**src/rtl/regfile_pkg.sv**
```systemverilog
// Shared register-file definitions for the writeback arbiter and its scoreboard.
package regfile_pkg;

    localparam int REG_ADDR_W = 5;
    localparam int REG_DATA_W = 32;
    localparam int NUM_REGS   = 32;

    typedef logic [REG_ADDR_W-1:0] reg_addr_t;
    typedef logic [REG_DATA_W-1:0] reg_data_t;

    // Which requester owns the write port this cycle
    typedef enum logic [1:0] {
        WIN_NONE,
        WIN_A,
        WIN_B
    } win_e;

    // Arbitration situation derived each cycle from the valids and the starvation force
    typedef enum logic [1:0] {
        ARB_IDLE,
        ARB_A_WIN,
        ARB_B_WIN,
        ARB_B_FORCED
    } arb_state_e;

endpackage

```
**src/rtl/wb_scoreboard.sv**
```systemverilog
// Pending-write bitmap: bit n set means register n still awaits a multi-cycle result.
// A set and a clear of the same bit in one cycle leaves the bit set, since a newer op
// has claimed the register. Bit 0 is tied off because register 0 is never written.
module wb_scoreboard
    import regfile_pkg::*;
(
    input  logic                  clk_i,
    input  logic                  rst_i,
    input  logic                  set_en_i,
    input  logic [REG_ADDR_W-1:0] set_addr_i,
    input  logic                  clr_en_i,
    input  logic [REG_ADDR_W-1:0] clr_addr_i,
    output logic [NUM_REGS-1:0]   busy_o
);

    logic [NUM_REGS-1:0] busy_q;
    logic [NUM_REGS-1:0] set_mask;
    logic [NUM_REGS-1:0] clr_mask;

    // Decode the set and clear requests into one-hot masks
    always_comb begin
        set_mask = '0;
        clr_mask = '0;
        if (set_en_i) set_mask[set_addr_i] = 1'b1;
        if (clr_en_i) clr_mask[clr_addr_i] = 1'b1;
    end

    // Apply clear first and set last so a fresh issue wins, keeping bit 0 at zero
    always_ff @(posedge clk_i) begin
        if (!rst_i) begin
            busy_q <= '0;
        end else begin
            busy_q <= ((busy_q & ~clr_mask) | set_mask) & ~NUM_REGS'(1);
        end
    end

    assign busy_o = busy_q;

endmodule

```
**src/rtl/regfile_wb_arbiter.sv**
```systemverilog
// Shares the register-file write port between the pipeline writeback stage (A) and a
// multi-cycle unit (B), and tracks registers awaiting B results. A normally has priority;
// when WB_ARB_STARVE_EN is defined, B is forced through after STARVE_LIMIT blocked cycles.
// Without WB_ARB_STARVE_EN the starvation counter is not built and A has strict priority.
module regfile_wb_arbiter
    import regfile_pkg::*;
#(
    parameter int STARVE_LIMIT = 4,
    parameter int CNT_W        = 4
) (
    input  logic                  clk_i,
    input  logic                  rst_i,
    input  logic                  a_valid_i,
    output logic                  a_ready_o,
    input  logic [REG_ADDR_W-1:0] a_addr_i,
    input  logic [REG_DATA_W-1:0] a_data_i,
    input  logic                  b_valid_i,
    output logic                  b_ready_o,
    input  logic [REG_ADDR_W-1:0] b_addr_i,
    input  logic [REG_DATA_W-1:0] b_data_i,
    input  logic                  iss_valid_i,
    input  logic [REG_ADDR_W-1:0] iss_addr_i,
    output logic [NUM_REGS-1:0]   busy_o,
    output logic                  regwrite_o,
    output logic [REG_ADDR_W-1:0] writeaddr_o,
    output logic [REG_DATA_W-1:0] writedata_o,
    output logic                  grant_b_o
);

    logic       force_b;
    logic       a_hs;
    logic       b_hs;
    arb_state_e arb_state;
    win_e       winner;
    reg_addr_t  sel_addr;
    reg_data_t  sel_data;

`ifdef WB_ARB_STARVE_EN
    localparam logic [CNT_W-1:0] LIMIT = CNT_W'(STARVE_LIMIT);

    logic [CNT_W-1:0] wait_cnt;

    // Force is masked during reset so A always looks ready while reset is held
    assign force_b = rst_i && (wait_cnt >= LIMIT);

    // Count consecutive cycles in which B wants the port but is held off
    always_ff @(posedge clk_i) begin
        if (!rst_i) begin
            wait_cnt <= '0;
        end else if (!b_valid_i || b_hs) begin
            wait_cnt <= '0;
        end else if (wait_cnt < LIMIT) begin
            wait_cnt <= wait_cnt + 1'b1;
        end
    end
`else
    // The sizing parameters only matter when the guard is built; this is constant zero
    assign force_b = (STARVE_LIMIT < 0) && (CNT_W < 0);
`endif

    assign a_ready_o = !force_b;
    assign b_ready_o = force_b || !a_valid_i;

    // Classify the cycle and pick the requester that handshakes
    always_comb begin
        arb_state = ARB_IDLE;
        if (force_b) begin
            if (b_valid_i) arb_state = ARB_B_FORCED;
        end else if (a_valid_i) begin
            arb_state = ARB_A_WIN;
        end else if (b_valid_i) begin
            arb_state = ARB_B_WIN;
        end

        winner = WIN_NONE;
        case (arb_state)
            ARB_A_WIN:                winner = WIN_A;
            ARB_B_WIN, ARB_B_FORCED:  winner = WIN_B;
            default:                  winner = WIN_NONE;
        endcase
    end

    assign a_hs     = (winner == WIN_A);
    assign b_hs     = (winner == WIN_B);
    assign sel_addr = b_hs ? b_addr_i : a_addr_i;
    assign sel_data = b_hs ? b_data_i : a_data_i;

    // Register the winning write; register 0 handshakes but never raises the enable
    always_ff @(posedge clk_i) begin
        if (!rst_i) begin
            regwrite_o  <= 1'b0;
            grant_b_o   <= 1'b0;
            writeaddr_o <= '0;
            writedata_o <= '0;
        end else begin
            regwrite_o <= (winner != WIN_NONE) && (sel_addr != '0);
            if (winner != WIN_NONE) begin
                writeaddr_o <= sel_addr;
                writedata_o <= sel_data;
                grant_b_o   <= b_hs;
            end
        end
    end

    wb_scoreboard u_scoreboard (
        .clk_i      (clk_i),
        .rst_i      (rst_i),
        .set_en_i   (iss_valid_i && (iss_addr_i != '0)),
        .set_addr_i (iss_addr_i),
        .clr_en_i   (b_hs),
        .clr_addr_i (b_addr_i),
        .busy_o     (busy_o)
    );

endmodule

```
**config.mk**
```make
export PLATFORM = asap7
export DESIGN_NAME = regfile_wb_arbiter
export DESIGN_NICKNAME = d
export VERILOG_FILES = /design/src/rtl/regfile_pkg.sv /design/src/rtl/wb_scoreboard.sv /design/src/rtl/regfile_wb_arbiter.sv
export SDC_FILE = /design/constraint.sdc
export NUM_CORES = 1
export LEC_CHECK = 0
export BUFFER_PORTS_ARGS = -buffer_cell BUFx2_ASAP7_75t_R
export CORE_MARGIN = 2
export CORE_UTILIZATION = 45
export CORNER = WC
export DETAILED_ROUTE_END_ITERATION = 16
export PLACE_DENSITY = 0.74
export SLEW_MARGIN = 20
export SYNTH_ARGS = -nofsm -noshare
export SYNTH_HDL_FRONTEND = slang
export SYNTH_HIERARCHICAL = 1
export SYNTH_MINIMUM_KEEP_SIZE = 0
export SYNTH_SLANG_ARGS = --single-unit
```
**constraint.sdc**
```tcl
# times in ps, capacitances in fF
create_clock -name clk_i -period 640 [get_ports clk_i]
set_input_delay 192 -clock clk_i [delete_from_list [all_inputs] [get_ports clk_i]]
set_output_delay 192 -clock clk_i [all_outputs]
set_load 5 [all_outputs]
```
**asap7_excerpts/config.mk**
```make
# From asap7/config.mk (excerpt)
# A value set with ?= is a default, which the design's own settings replace.
export DONT_USE_CELLS          = *x1p*_ASAP7* *xp*_ASAP7*
export DONT_USE_CELLS          += SDF* ICG*
export PLACE_DENSITY ?= 0.60
export MIN_ROUTING_LAYER       ?= M2
export MIN_CLK_ROUTING_LAYER   ?= M4
export MAX_ROUTING_LAYER       ?= M7
```
**asap7_excerpts/tech.lef**
```lef
# From asap7/lef/asap7_tech_1x_201209.lef (excerpt)
LAYER M1
  TYPE ROUTING ;
  DIRECTION VERTICAL ;
  PITCH 0.036 ;
  WIDTH 0.018 ;
END M1
LAYER M2
  TYPE ROUTING ;
  DIRECTION HORIZONTAL ;
  WIDTH 0.018 ;
  PITCH 0.045 0.036 ;
END M2
LAYER M3
  TYPE ROUTING ;
  DIRECTION VERTICAL ;
  PITCH 0.036 ;
  WIDTH 0.018 ;
END M3
LAYER M4
  TYPE ROUTING ;
  DIRECTION HORIZONTAL ;
  PITCH 0.048 ;
  WIDTH 0.024 ;
END M4
LAYER M5
  TYPE ROUTING ;
  DIRECTION VERTICAL ;
  PITCH 0.048 ;
  WIDTH 0.024 ;
END M5
LAYER M6
  TYPE ROUTING ;
  DIRECTION HORIZONTAL ;
  PITCH 0.064 ;
  WIDTH 0.032 ;
END M6
LAYER M7
  TYPE ROUTING ;
  DIRECTION VERTICAL ;
  PITCH 0.064 ;
  WIDTH 0.032 ;
  TYPE ROUTING ;
  DIRECTION VERTICAL ;
END M7
# From asap7/lef/asap7sc7p5t_28_R_1x_220121a.lef (excerpt)
SITE asap7sc7p5t
  CLASS CORE ;
  SIZE 0.054 BY 0.270 ;
END asap7sc7p5t
```
**asap7_excerpts/setRC.tcl**
```tcl
# From asap7/setRC.tcl (excerpt)
# Resistance in kohm and capacitance in fF, per um of wire. Final timing uses extracted values instead.
set_layer_rc -layer M2 -resistance 4.62311E-02 -capacitance 1.84542E-01
set_layer_rc -layer M3 -resistance 3.63251E-02 -capacitance 1.53955E-01
set_layer_rc -layer M4 -resistance 2.03083E-02 -capacitance 1.89434E-01
set_layer_rc -layer M5 -resistance 1.93005E-02 -capacitance 1.71593E-01
set_layer_rc -layer M6 -resistance 1.18619E-02 -capacitance 1.76146E-01
set_layer_rc -layer M7 -resistance 1.25311E-02 -capacitance 1.47030E-01
set_wire_rc -signal -resistance 3.23151E-02 -capacitance 1.73323E-01
set_wire_rc -clock -resistance 5.13971E-02 -capacitance 1.44549E-01
```
**asap7_excerpts/cells.lib**
```liberty
/* An excerpt, not the whole library; the values are those that the flow read. Cells: for some kinds
   of gate, the type with the most instances after synthesis of the first run. Some cells of the
   worst setup path after layout of the first run are included. Delay tables are given for some arcs
   of that path. All files have the units and conditions of the first. Everything else is left out.
   */
/* asap7/lib/NLDM/asap7sc7p5t_INVBUF_RVT_SS_nldm_220122.lib.gz */
library (asap7sc7p5t_INVBUF_RVT_SS_nldm_211120) {
  delay_model : table_lookup;
  capacitive_load_unit (1,ff);
  leakage_power_unit : "1pW";
  time_unit : "1ps";
  voltage_unit : "1V";
  input_threshold_pct_fall : 50;
  input_threshold_pct_rise : 50;
  nom_temperature : 100;
  nom_voltage : 0.63;
  output_threshold_pct_fall : 50;
  output_threshold_pct_rise : 50;
  slew_lower_threshold_pct_fall : 10;
  slew_lower_threshold_pct_rise : 10;
  slew_upper_threshold_pct_fall : 90;
  slew_upper_threshold_pct_rise : 90;
  operating_conditions (PVT_0P63V_100C) {
    process : 1;
    temperature : 100;
    voltage : 0.63;
  }
  lu_table_template (delay_template_7x7_x1) {
    variable_1 : input_net_transition;
    variable_2 : total_output_net_capacitance;
  }
  cell (BUFx2_ASAP7_75t_R) {
    area : 0.0729;
    pin (Y) {
      direction : output;
      function : "A";
      timing () {
        related_pin : "A";
        timing_sense : positive_unate;
        timing_type : combinational;
        cell_rise (delay_template_7x7_x1) {
          index_1 ("5, 10, 20, 40, 80, 160, 320");
          index_2 ("1.44, 2.88, 5.76, 11.52, 23.04, 46.08, 92.16");
          values ( \
            "24.4071, 29.7048, 39.3654, 58.0474, 95.0163, 168.819, 316.285", \
            "26.3042, 31.6256, 41.1868, 59.9505, 96.839, 170.67, 318.201", \
            "29.897, 35.1704, 44.8399, 63.53, 100.531, 174.337, 321.807", \
            "36.702, 41.9959, 51.6744, 70.2806, 107.291, 181.112, 328.579", \
            "46.8935, 52.3365, 62.1418, 80.8792, 117.768, 191.583, 339.081", \
            "60.9308, 66.7068, 76.5867, 95.437, 132.318, 205.994, 353.48", \
            "79.8397, 86.3696, 96.8407, 115.442, 152.355, 226.391, 373.977" \
          );
        }
        cell_fall (delay_template_7x7_x1) {
          index_1 ("5, 10, 20, 40, 80, 160, 320");
          index_2 ("1.44, 2.88, 5.76, 11.52, 23.04, 46.08, 92.16");
          values ( \
            "27.6902, 32.3373, 40.2369, 54.6986, 82.7959, 138.678, 250.223", \
            "29.3422, 33.9744, 41.8852, 56.3616, 84.4575, 140.361, 251.908", \
            "32.9584, 37.607, 45.5072, 60.0092, 88.1342, 144.035, 255.588", \
            "39.9892, 44.6455, 52.5143, 66.8659, 94.9252, 150.788, 262.339", \
            "51.0861, 56.051, 64.2226, 78.8034, 106.827, 162.144, 273.686", \
            "65.5947, 71.0918, 79.6918, 94.6481, 122.853, 178.479, 288.892", \
            "84.2326, 90.3932, 99.7744, 115.247, 143.56, 199.475, 310.949" \
          );
        }
      }
    }
    pin (A) {
      direction : input;
      capacitance : 0.5065;
      rise_capacitance : 0.5065;
      fall_capacitance : 0.506375;
    }
  }
  cell (INVx1_ASAP7_75t_R) {
    area : 0.04374;
    leakage_power () {
      value : 707.158;
    }
    pin (Y) {
      direction : output;
      function : "!A";
    }
    pin (A) {
      direction : input;
      capacitance : 0.578766;
      rise_capacitance : 0.578766;
      fall_capacitance : 0.578112;
    }
  }
  cell (INVx2_ASAP7_75t_R) {
    area : 0.05832;
    pin (Y) {
      direction : output;
      function : "!A";
      timing () {
        related_pin : "A";
        timing_sense : negative_unate;
        timing_type : combinational;
        cell_rise (delay_template_7x7_x1) {
          index_1 ("5, 10, 20, 40, 80, 160, 320");
          index_2 ("1.44, 2.88, 5.76, 11.52, 23.04, 46.08, 92.16");
          values ( \
            "9.24584, 13.9292, 23.2217, 41.7422, 78.5059, 152.194, 299.513", \
            "10.9434, 15.7006, 24.985, 43.476, 80.2601, 153.899, 301.223", \
            "14.43, 19.3887, 28.6687, 47.0249, 83.9176, 157.628, 304.745", \
            "19.1038, 26.0429, 36.1645, 54.5015, 91.3986, 164.954, 312.827", \
            "25.2373, 34.8508, 49.1032, 69.9361, 106.631, 179.957, 326.987", \
            "33.0349, 46.119, 65.9546, 95.3076, 137.415, 210.504, 357.275", \
            "42.7588, 60.8245, 88.3944, 128.872, 187.182, 271.311, 419" \
          );
        }
      }
    }
    pin (A) {
      direction : input;
      capacitance : 1.10936;
      rise_capacitance : 1.10936;
      fall_capacitance : 1.10765;
    }
  }
}
/* asap7/lib/NLDM/asap7sc7p5t_OA_RVT_SS_nldm_211120.lib.gz */
library (asap7sc7p5t_OA_RVT_SS_nldm_211120) {
  cell (OA211x2_ASAP7_75t_R) {
    area : 0.11664;
    leakage_power () {
      value : 2244.72;
    }
    pin (Y) {
      direction : output;
      function : "(A1 * B * C) + (A2 * B * C)";
    }
    pin (A1) {
      direction : input;
      capacitance : 0.452518;
      rise_capacitance : 0.450054;
      fall_capacitance : 0.452518;
    }
    pin (A2) {
      direction : input;
      capacitance : 0.481403;
      rise_capacitance : 0.481403;
      fall_capacitance : 0.480953;
    }
    pin (B) {
      direction : input;
      capacitance : 0.364942;
      rise_capacitance : 0.364942;
      fall_capacitance : 0.359935;
    }
    pin (C) {
      direction : input;
      capacitance : 0.375156;
      rise_capacitance : 0.375156;
      fall_capacitance : 0.368269;
    }
  }
}
/* asap7/lib/NLDM/asap7sc7p5t_SEQ_RVT_SS_nldm_220123.lib */
library (asap7sc7p5t_SEQ_RVT_SS_nldm_220123) {
  cell (DFFHQNx1_ASAP7_75t_R) {
    area : 0.2916;
    leakage_power () {
      value : 3148.24;
    }
    pin (QN) {
      direction : output;
      function : "IQN";
    }
    pin (CLK) {
      direction : input;
      capacitance : 0.446638;
      rise_capacitance : 0.446567;
      fall_capacitance : 0.446638;
    }
    pin (D) {
      direction : input;
      capacitance : 0.524726;
      rise_capacitance : 0.524726;
      fall_capacitance : 0.518657;
    }
    ff (IQN,IQNN) {
      clocked_on : "CLK";
      next_state : "!D";
    }
  }
}
/* asap7/lib/NLDM/asap7sc7p5t_SIMPLE_RVT_SS_nldm_211120.lib.gz */
library (asap7sc7p5t_SIMPLE_RVT_SS_nldm_211120) {
  cell (OR3x1_ASAP7_75t_R) {
    area : 0.08748;
    leakage_power () {
      value : 1201.74;
    }
    pin (Y) {
      direction : output;
      function : "(A) + (B) + (C)";
    }
    pin (A) {
      direction : input;
      capacitance : 0.549179;
      rise_capacitance : 0.549179;
      fall_capacitance : 0.548439;
    }
    pin (B) {
      direction : input;
      capacitance : 0.510903;
      rise_capacitance : 0.504309;
      fall_capacitance : 0.510903;
    }
    pin (C) {
      direction : input;
      capacitance : 0.511424;
      rise_capacitance : 0.50249;
      fall_capacitance : 0.511424;
    }
  }
}
```
**Word level (Yosys, flattened, before mapping)**

Index checks and enable logic that the tools add are counted.

- Muxes and demuxes: 11
- Bitwise gates (word level): 3
- Reduce and logical (&&, ||, !) cells: 9
- Equality and inequality tests: 4
- $lt $le $gt $ge: 4

Operators by type and width:

| cell | number |
|---|---|
| 32-bit two-way mux | 3 |
| 32-bit bitwise AND | 1 |
| 32-bit NOT | 1 |
| 32-bit bitwise OR | 1 |
| 5-bit by 6-bit < comparator with 1-bit output, second input constant | 2 |
| 1-bit demux with 5-bit select | 2 |
| 5-bit by 1-bit greater-or-equal comparator with 1-bit output, second input constant | 2 |
| 5-bit nonzero test | 2 |
| 2-bit == test, second input constant | 3 |
| 5-bit two-way mux | 1 |
| 1-bit logical AND | 4 |
| 2-bit two-way mux | 2 |
| 2-bit case mux with 2 select lines | 1 |
| 2-bit by 1-bit == test with 1-bit output, second input constant | 1 |
| 1-bit two-way mux | 2 |
| 2-bit nonzero test | 1 |
| 2-bit OR reduction | 1 |
| 1-bit logical NOT | 1 |

- Register bits after elaboration: 71
- Logic and storage cells: 37
- Output and inout port bits: 73
- Bits of input ports: 84

**Depth between registers and ports, before layout**

Gate-level depths: netlist of the first run.

- Word-level depth: 10
- Depth in mapped cells: 8
- Gate-level depth less buffers: 6

**Cells and area by module**

Netlist of the first run, hierarchy kept.

Modules (own cells, without submodules):

| module | cells each | area an instance (um2) | times used |
|---|---|---|---|
| regfile_wb_arbiter | 300 | 33.986 | 1 |
| wb_scoreboard | 189 | 21.768 | 1 |

**Worst setup path after synthesis of the first run**

Ideal clock, no wire load.

- Kind: input-to-reg
- From: input a_valid_i
- To: register u_scoreboard.busy_q[2] (netlist: u_scoreboard/busy_o[2])
- Setup slack: 104.9 ps
- Path buffers: 2
- Stages: 8
- Data arrival time: 526.8 ps
- Cell sequence: INVx1 -> BUFx2 -> AND2x2 -> INVx2 -> OR3x1 -> OR4x1 -> AO32x1 -> BUFx3

- Longest elaborated chain between the ends: 9

Ends and longest elaborated chain:

| what | RTL line | source |
|---|---|---|
| start: declaration | regfile_wb_arbiter.sv:13 | `input logic a_valid_i,` |
| 2-bit two-way mux (*) | regfile_wb_arbiter.sv:69 | `end else if (a_valid_i) begin` |
| 2-bit == test | regfile_wb_arbiter.sv:76 | `case (arb_state)` |
| 2-bit OR reduction | regfile_wb_arbiter.sv:76 |  |
| 2-bit case mux with 2 select lines (*) | regfile_wb_arbiter.sv:76 |  |
| 2-bit == test (*) | regfile_wb_arbiter.sv:84 | `assign b_hs = (winner == WIN_B);` |
| named net b_hs | regfile_wb_arbiter.sv:32 | `logic b_hs;` |
| 32-bit two-way mux (*) | wb_scoreboard.sv:25 | `if (clr_en_i) clr_mask[clr_addr_i] = 1'b1;` |
| 32-bit NOT (*) | wb_scoreboard.sv:33 | `busy_q <= ((busy_q & ~clr_mask) \| set_mask) & ~NUM_REGS'(1);` |
| 32-bit bitwise AND (*) | wb_scoreboard.sv:33 |  |
| 32-bit bitwise OR (*) | wb_scoreboard.sv:33 |  |
| end signal: assignment | wb_scoreboard.sv:33 |  |
| end: declaration | wb_scoreboard.sv:16 | `logic [NUM_REGS-1:0] busy_q;` |

The timed path passes the listed nets; every way through them passes the cells marked *.
A chain may end at the register's enable or synchronous reset.

**Worst setup path after layout of the first run**

- From: input a_valid_i
- To: output b_ready_o

- Longest elaborated chain between the ends: 1

Ends and longest elaborated chain:

| what | RTL line | source |
|---|---|---|
| 1-bit logical NOT | regfile_wb_arbiter.sv:62 | `assign b_ready_o = force_b \|\| !a_valid_i;` |
| end: declaration | regfile_wb_arbiter.sv:18 | `output logic b_ready_o,` |

No other way between the ends.

**The excerpt's cells in the synthesized netlist of the first run**

Instances and area:

| cell | number | area of all instances (um2) |
|---|---|---|
| INVx1 | 80 | 3.499 |
| DFFHQNx1 | 70 | 20.412 |
| OA211x2 | 50 | 5.832 |
| OR3x1 | 45 | 3.937 |
| BUFx2 | 41 | 2.989 |
| INVx2 | 3 | 0.175 |
| types not in the excerpt (17) | 200 | 18.910 |
| all cells | 489 | 55.754 |

**Cell delays on the worst setup path of the routed design of the first run**

Loads are pin plus wire capacitance. Wire resistance can move a delay away from a plain table lookup.

- Kind: input-to-output
- Arrival at the input port: 192.0 ps

Arc by arc:

| cell | timing arc | edge in and out | wire delay to the input (ps) | input slew (ps) | output load (fF) | cell delay (ps) | output arrival (ps) |
|---|---|---|---|---|---|---|---|
| BUFx2 | A to Y | fall to fall | 0.1 | 0.3 | 1.75 | 27.1 | 219.2 |
| INVx2 | A to Y | fall to rise | 0.1 | 16.5 | 12.31 | 45.4 | 264.7 |
| BUFx2 | A to Y | rise to rise | 5.6 | 98.3 | 5.36 | 63.8 | 334.1 |

- Data arrival time: 334.7 ps
- Required time: 448.0 ps
- Setup slack: 113.3 ps

==> flow_summary.toml, run 1 <==
[worst_setup_path]
crit_top_cell = "BUFx2"
path_cells = "BUFx2 > INVx2 > BUFx2"
path_max_fanout = 18
crit_path_start_kind = "input port"
critPathArrivalTime_ps = 335
crit_type = "in -> out"
critPathRequiredTime_ps = 448
crit_path_end_kind = "output port"
max_stage_delay_ps = 64
worst_path_max_delay_cell = "BUFx2"

[cts]
cts_tree = "built"
hold_buffers = 0
postCtsSetupRepairBufs = 0
clock_latency_ps = 90
cts_sinks = 70
cts_resized = 0
cts.path.max_buffers = 2
clkTransAtPathRegs_ps = 35
htree_num_levels = 3
root_buffer = "BUFx4"
cts-buffers-inserted = 9

[placed_design]
place_inst = 642
gp_congestion = 0.552
hpwl_um = 1120
numPortBuffers = 154

[timing]
report.final.slew_viol_count = 0
setup_tns_ps = 0
setup_viol_count_final = 0
rsz0062_at_grt = "no"
tightest_slew_ps = 218
fin_crit_sh_pct = 82.3
clock-skew-final_ps = 0
layout_min_cycle_time_ps = 527
clock.fmax_mhz = 1900
hold_viol_final = 0
max_slew_margin_pct = 31.9

[synthesis]
syn_inst = 489
synth_top_area_share_pct = 36.6
yosysWarnings = 33
synth_top_area_cell = "DFFHQNx1"
synth_area_per_cell_um2 = 0.114
syn_area_um2 = 55.8
ys_seq_elements = 70
synthTopCellsByArea = "DFFHQNx1 37%, OA211x2 10%, OR3x1 7.1%, BUFx3 6.3%, INVx1 6.3%"
synth.distinct_cells = 23
mappedNetlistNets = 573
yosysSeqAreaShare_pct = 36.6

[finish]
final_cell_mix = "157 x BUFx2, 79 x INVx1, 70 x DFFHQNx1, 50 x OA211x2, 45 x OR3x1"
mostFrequentLayoutCell = "BUFx2"
area_growth_pct = 15.1
diodes = 0
nNetsFinal = 657
instances_no_fill = 658
drive_above_1_share_pct = 46.9
seq_area_um2 = 20.4
multi_input_area_um2 = 24.0
nFillCells = 674

[die]
std_cell_rows = 40
ioPinCount = 157
core-area_um2 = 120
initial_core_util_pct = 46.6
die_h_um = 15.1
die_w_um = 15.1
die-area_um2 = 229

[routing]
num_vias = 4468
dr.pass1.iters = 4
drt_iter0_drc = 85
drc = 0
postRouteAntennaNets = 0
wl_per_cell_um = 2.19
via_per_inst = 6.79
wl_um = 1440

[global_routing]
grt_usage_pct = 7.43
grt_max_degree = 57
grt_pass1_vias = 4113
overflow = 0
grt_pass1_wl_um = 2140

[power_and_ir_drop]
pwr-share-comb_pct = 21.1
power_density_nw_per_um2 = 3670
cellLeakagePower_nw = 783
p_sw_share_pct = 27.4
intPower_mw = 0.170
pwr-share-seq_pct = 46.6
p_clk_share_pct = 32.3
vdd_drop_max_uv = 2010
netSwitchingPower_mw = 0.0645

[min_path]
hp-class = "reg -> reg"

[outcome]
status = "complete, no violations"

[flow_run]
maxCapViolCount = 0
-- layout make-up --
cell class	count	share of cell area, %
clock buffers	15	2.86
multi-input cells	248	37.5
repair buffers	159	18.2
inverters	83	5.75
clock inverters	1	0.114
flip-flops and latches	70	31.8
tie cells	2	0.136
well taps	80	3.64
-- sequential cells by signal, summed over array words and instances (netlist names) --
name                 flops
grant_b_o                1
writedata_o             32
u_scoreboard/busy_o     31
regwrite_o               1
writeaddr_o              5
-- power groups by stage --
stage	Clock [mW]	Sequential [mW]	Combinational (mW)
after CTS	0.0770	0.110	0.0500
after detailed placement	0	0.114	0.0499
final	0.0760	0.110	0.0498
after floorplan	0	0.113	0.0416
after global placement	0	0.113	0.0494
after global routing	0.0807	0.110	0.0520
-- per-stage QoR --
| step | instance area (um2) | utilization (%) | power [mW] | hold WS (ps) | worst slack, ps |
|---|---|---|---|---|---|
| 2_1_floorplan | 55.8 | - | 0.155 | 94.3 | 105 |
| 3_3_place_gp | 62.3 | 52.1 | 0.163 | 99.5 | 117 |
| 3_5_place_dp | 62.3 | 52.1 | 0.163 | 100 | 116 |
| 4_1_cts | 64.2 | 53.7 | 0.237 | 101 | 115 |
| 5_1_grt | 64.2 | 53.7 | 0.243 | 104 | 110 |
| 6_report | 64.2 | 53.7 | 0.236 | 100 | 113 |
-- cells in the mapped netlist --
library cell	count
INVx2	3
AND4x2	2
NAND2x1	17
BUFx4f	1
AO21x1	12
OA31x2	1
AND4x1	2
TIELOx1	1
AND2x2	37
TIEHIx1	1
BUFx3	40
OA211x2	50
DFFHQNx1	70
BUFx12f	3
OR3x1	45
OR4x1	6
AO32x1	19
AND3x1	18
OA21x2	2
NOR2x1	37
BUFx2	41
BUFx6f	1
INVx1	80
-- path summary, 6_finish.rpt --
kind | startpoint | to | slack, ps | cells past startpoint
min | u_scoreboard/busy_o[21] | u_scoreboard/busy_o[21] | 100 | 2
max | a_valid_i | b_ready_o | 113 | 3
max reg2reg | writeaddr_o[1] | writeaddr_o[1] | 419 | 3
min reg2reg | u_scoreboard/busy_o[21] | u_scoreboard/busy_o[21] | 100 | 2
-- critical path: cells and delay by family --
family   cells  cell delay [ps]
buf+inv      3              136
-- layer usage --
| layer | vias up | global-route usage (%) | wire length [um] |
|---|---|---|---|
| M1 | 1721 | - | - |
| M2 | 2265 | 14.2 | 474 |
| M3 | 373 | 12.2 | 591 |
| M4 | 109 | 5.08 | 212 |
| M5 | 0 | 5.72 | 161 |
| M6 | 0 | 0 | 0 |
| M7 | - | 0 | 0 |
-- cell families (layout without fill, tap and decap cells) --
family	count (synthesis)	after routing	synth area share, %
AOI/OAI and AO/OA	84	84	17.1
buffers and inverters	169	258	20.1
DFF	70	70	36.6
other	2	2	0.157
and+or+nand+nor	164	164	26.0
(Power assumes the default switching activity.)
==> inputs of run 2 (changes only) <==
Settings changed: PLACE_DENSITY 0.74 to 0.76.
Clock period 640 ps to 420 ps, I/O delays scaled along.
==> run 2 against run 1 <==
Net effect:
- highest routed layer unchanged
- cell area up 1.3%
- register-to-register slack worse by 220 ps
- setup slack got worse by 68 ps
- largest cell class unchanged
==> flow_summary.toml, run 2 (synthesis gave the netlist of run 1 again) <==
[timing]
rsz0062_at_grt = "no"
report.final.slew_viol_count = 0
clock-skew-final_ps = 0
fin_crit_sh_pct = 89.2
max_slew_margin_pct = 64.4
clock.fmax_mhz = 2670
setup_viol_count_final = 0
layout_min_cycle_time_ps = 374
hold_viol_final = 0
tightest_slew_ps = 114
setup_tns_ps = 0
worst_hold_slack_ps = 79.2

[finish]
mostFrequentLayoutCell = "BUFx2"
largest_reg_flops = 32
drive_above_1_share_pct = 47.3
nFillCells = 634
diodes = 0
area_growth_pct = 16.6
nNetsFinal = 661
final_cell_mix = "158 x BUFx2, 79 x INVx1, 70 x DFFHQNx1, 50 x OA211x2, 45 x OR3x1"
regMostFlops = "writedata_o"

[routing]
wl_m2_um = 476
via_per_inst = 6.67
drt_iter0_drc = 42
postRouteAntennaNets = 0
wl_per_cell_um = 2.12
num_vias = 4414
top_layer = "M5"
m3WireLength_um = 591
drc = 0
dr.pass1.iters = 4
wl_um = 1400
wl_m4_um = 231

[power_and_ir_drop]
fin_total_pwr_mw = 0.377
power_density_nw_per_um2 = 5810
cellLeakagePower_nw = 800
vdd_drop_max_uv = 3260

[die]
initial_core_util_pct = 46.6
die_w_um = 15.1
ioPinCount = 157
core-area_um2 = 120
die_h_um = 15.1
std_cell_rows = 40
die-area_um2 = 229

[worst_setup_path]
reg2reg_depth = 3
path_max_fanout = 2
crit_path_end_kind = "output port"
rrSetupSlack_ps = 203
crit_path_start_kind = "flip-flop"
crit_type = "reg -> out"
critPathRequiredTime_ps = 294
critPathArrivalTime_ps = 248
reg2reg_from = "writedata_o[22]"
path_cells = "INVx1 > BUFx2"
worst_path_max_delay_cell = "DFFHQNx1"
worstReg2RegEnd = "writedata_o[22]"
max_stage_delay_ps = 92

[cts]
cts-buffers-inserted = 9
clkTransAtPathRegs_ps = 37
clock_latency_ps = 90
cts_resized = 0
htree_num_levels = 3
cts_tree = "built"
cts.path.max_buffers = 2
postCtsSetupRepairBufs = 0
hold_buffers = 0
root_buffer = "BUFx4"
cts_sinks = 70

[min_path]
min_from = "a_data_i[9]"
hp-class = "in -> reg"
holdPathEnd = "writedata_o[9]"
hold_depth = 2

[placed_design]
hpwl_um = 1130
gp_congestion = 0.563
numPortBuffers = 154

[global_routing]
grt_usage_pct = 7.23
grt_max_degree = 49
grt_pass1_vias = 4139
overflow = 0
grt_pass1_wl_um = 2140

[flow_run]
maxCapViolCount = 0

[outcome]
status = "complete, no violations"
run 2: changes by cell type in the layout (fill, tap and decap cells not counted), sizes merged:
cell	delta
INV	+1
BUF	+3
run 2: metrics by stage:
stage	area [um2]	setup WS (ps)	instances	utilization (%)
after floorplan	56.1	2.57	489	-
after global routing	65.0	30.2	662	54.4
final	65.0	45.6	662	54.4
after global placement	62.8	20.0	646	52.5
after CTS	65.0	40.5	662	54.4
after detailed placement	62.8	19.3	646	52.5
run 2: worst max-delay path by stage:
stage	from	end	slack, ps	depth (start not counted)
2_1_floorplan	b_valid_i	u_scoreboard/busy_o[2]	3	8
3_3_place_gp	a_valid_i	regwrite_o	20	6
3_5_place_dp	a_valid_i	regwrite_o	19	6
4_1_cts	writedata_o[1]	writedata_o[1]	41	2
5_1_grt	writedata_o[1]	writedata_o[1]	30	2
6_report	writedata_o[10]	writedata_o[10]	46	2
run 2: area by class of cell:
class,count,area (um2),area share [%]
multi-input cells,248,24.1,37.1
inverters,83,3.69,5.67
tie cells,2,0.0875,0.135
flip-flops and latches,70,20.4,31.4
clock buffers,14,2.08,3.21
well taps,80,2.33,3.59
repair buffers,163,12.1,18.7
clock inverters,2,0.175,0.269
run 2: where the power goes:
group	internal, mW	switching (mW)	leakage [nW]
clock	0.0775	0.0570	42.2
combinational	0.0348	0.0406	568
sequential	0.162	0.00447	191
run 2: metal layers:
layer | GRT usage (%) | vias to the layer above
M1 | - | 1729
M6 | 0 | 0
M3 | 12.5 | 375
M4 | 5.65 | 87
M5 | 3.58 | 0
M7 | 0 | -
M2 | 14.3 | 2223
run 2: worst max-delay path: cells and delay by family, from the launching register on:
family,cells,cell delay [ps]
flops,1,92
buf+inv,2,65
==> inputs of run 3 (changes only) <==
==> constraint.sdc (replaced) <==
# times in ps, capacitances in fF
create_clock -name clk_i -period 420 [get_ports clk_i]
set_input_delay 42 -clock clk_i [delete_from_list [all_inputs] [get_ports clk_i]]
set_output_delay 42 -clock clk_i [all_outputs]
set_load 5 [all_outputs]
==> run 3 against run 2 <==
Net effect:
- clock skew stayed put
- cell area is 2.3% higher
- utilization grew 1.3 points
- global-route usage rose by 0.25 points
- via count is 1.7% higher
==> flow_summary.toml, run 3 (synthesis gave the netlist of run 1 again) <==
[outcome]
status = "complete, no violations"

[routing]
m3WireLength_um = 639
wl_per_cell_um = 2.07
num_vias = 4490
drc = 0
drt_iter0_drc = 123
via_per_inst = 6.50
wl_m2_um = 477
postRouteAntennaNets = 0
wl_m4_um = 180
dr.pass1.iters = 4
wl_um = 1430

[placed_design]
hpwl_um = 1100
gp_congestion = 0.567
pre_cts_slack_ps = 83.1
numPortBuffers = 154

[timing]
clock.fmax_mhz = 3190
layout_min_cycle_time_ps = 314
clock-skew-final_ps = 0
worst_hold_slack_ps = 20.6
rsz0062_at_grt = "no"
setup_viol_count_final = 0
hold_viol_final = 0
fin_crit_sh_pct = 74.7
report.final.slew_viol_count = 0
setup_ws_ps = 106
max_slew_margin_pct = 40.0
setup_tns_ps = 0
tightest_slew_ps = 192

[global_routing]
grt_usage_pct = 7.48
grt_pass1_vias = 4265
grt_pass1_wl_um = 2170
grt_max_degree = 54
overflow = 0

[min_path]
holdPathEnd = "u_scoreboard/busy_o[23]"
min_from = "iss_addr_i[4]"
hold_depth = 3
hp-class = "in -> reg"

[worst_setup_path]
critPathRequiredTime_ps = 378
path_max_fanout = 39
crit_path_end_kind = "output port"
worstReg2RegEnd = "writedata_o[17]"
reg2reg_depth = 3
critPathArrivalTime_ps = 272
crit_path_start_kind = "input port"
rrSetupSlack_ps = 197
crit_type = "in -> out"
reg2reg_from = "writedata_o[17]"

[cts]
root_buffer = "BUFx4"
htree_num_levels = 3
cts.path.max_buffers = 2
clkTransAtPathRegs_ps = 32
cts_tree = "built"
cts_sinks = 70
cts-buffers-inserted = 9
clock_latency_ps = 91

[die]
ioPinCount = 157
core-area_um2 = 120
die-area_um2 = 229
die_w_um = 15.1
std_cell_rows = 40
initial_core_util_pct = 46.6
die_h_um = 15.1

[power_and_ir_drop]
fin_total_pwr_mw = 0.352
vdd_drop_max_uv = 2780
power_density_nw_per_um2 = 5290
cellLeakagePower_nw = 813

[finish]
seq_area_um2 = 20.4
regMostFlops = "writedata_o"
multi_input_area_um2 = 24.0
largest_reg_flops = 32
area_growth_pct = 19.3
drive_above_1_share_pct = 49.8
nFillCells = 601
nNetsFinal = 693
final_cell_mix = "192 x BUFx2, 79 x INVx1, 70 x DFFHQNx1, 50 x OA211x2, 45 x OR3x1"
mostFrequentLayoutCell = "BUFx2"
diodes = 0

[flow_run]
maxCapViolCount = 0
[run 3: through the flow]
stage	area, um2	utilization (%)	instances
after global routing	66.5	55.6	691
after detailed placement	62.3	52.1	642
after global placement	62.3	52.1	642
after floorplan	55.8	-	489
final	66.5	55.6	691
after CTS	66.5	55.6	690
[run 3: critical path: stages]
cell	delay, ps
BUFx2	28
INVx2	15
BUFx2	102
BUFx2	79
[run 3: how the worst max path moves through the flow]
stage          startpoint  slack (ps)                      to  cells after the start
2_1_floorplan   a_valid_i          35  u_scoreboard/busy_o[2]                      8
3_3_place_gp    b_valid_i          88         writedata_o[17]                      5
3_5_place_dp    b_valid_i          83  u_scoreboard/busy_o[2]                      6
4_1_cts         a_valid_i         107               b_ready_o                      4
5_1_grt         a_valid_i          95               b_ready_o                      4
6_report        a_valid_i         106               b_ready_o                      4
[run 3: routing by layer]
metal | GRT usage [%] | part of all wire [%] | vias to the layer above
M1 | - | - | 1790
M2 | 14.0 | 33 | 2256
M3 | 13.8 | 45 | 337
M4 | 4.77 | 13 | 107
M5 | 4.44 | 9.5 | 0
M6 | 0 | 0 | 0
M7 | 0 | 0 | -
[run 3: timing repair]
| item | 4_1_cts | 5_1_grt |
|---|---|---|
| hold buffers | 35 | 1 |
| endpoints found under the hold margin | 35 | 1 |
| resized for setup | 0 | 0 |
| setup buffers | 0 | 0 |
[run 3: layout make-up]
class / count / share of cell area, %
Tie cell: 2 / 0.131
Tap cell: 80 / 3.51
Timing Repair Buffer: 195 / 21.6
Multi-Input combinational cell: 248 / 36.1
Clock buffer: 13 / 2.41
Inverter: 83 / 5.54
Sequential cell: 70 / 30.7
[run 3: where the power goes]
group	internal (mW)	switching [mW]
Combinational	0.0376	0.0415
Clock	0.0552	0.0495
Sequential	0.163	0.00459
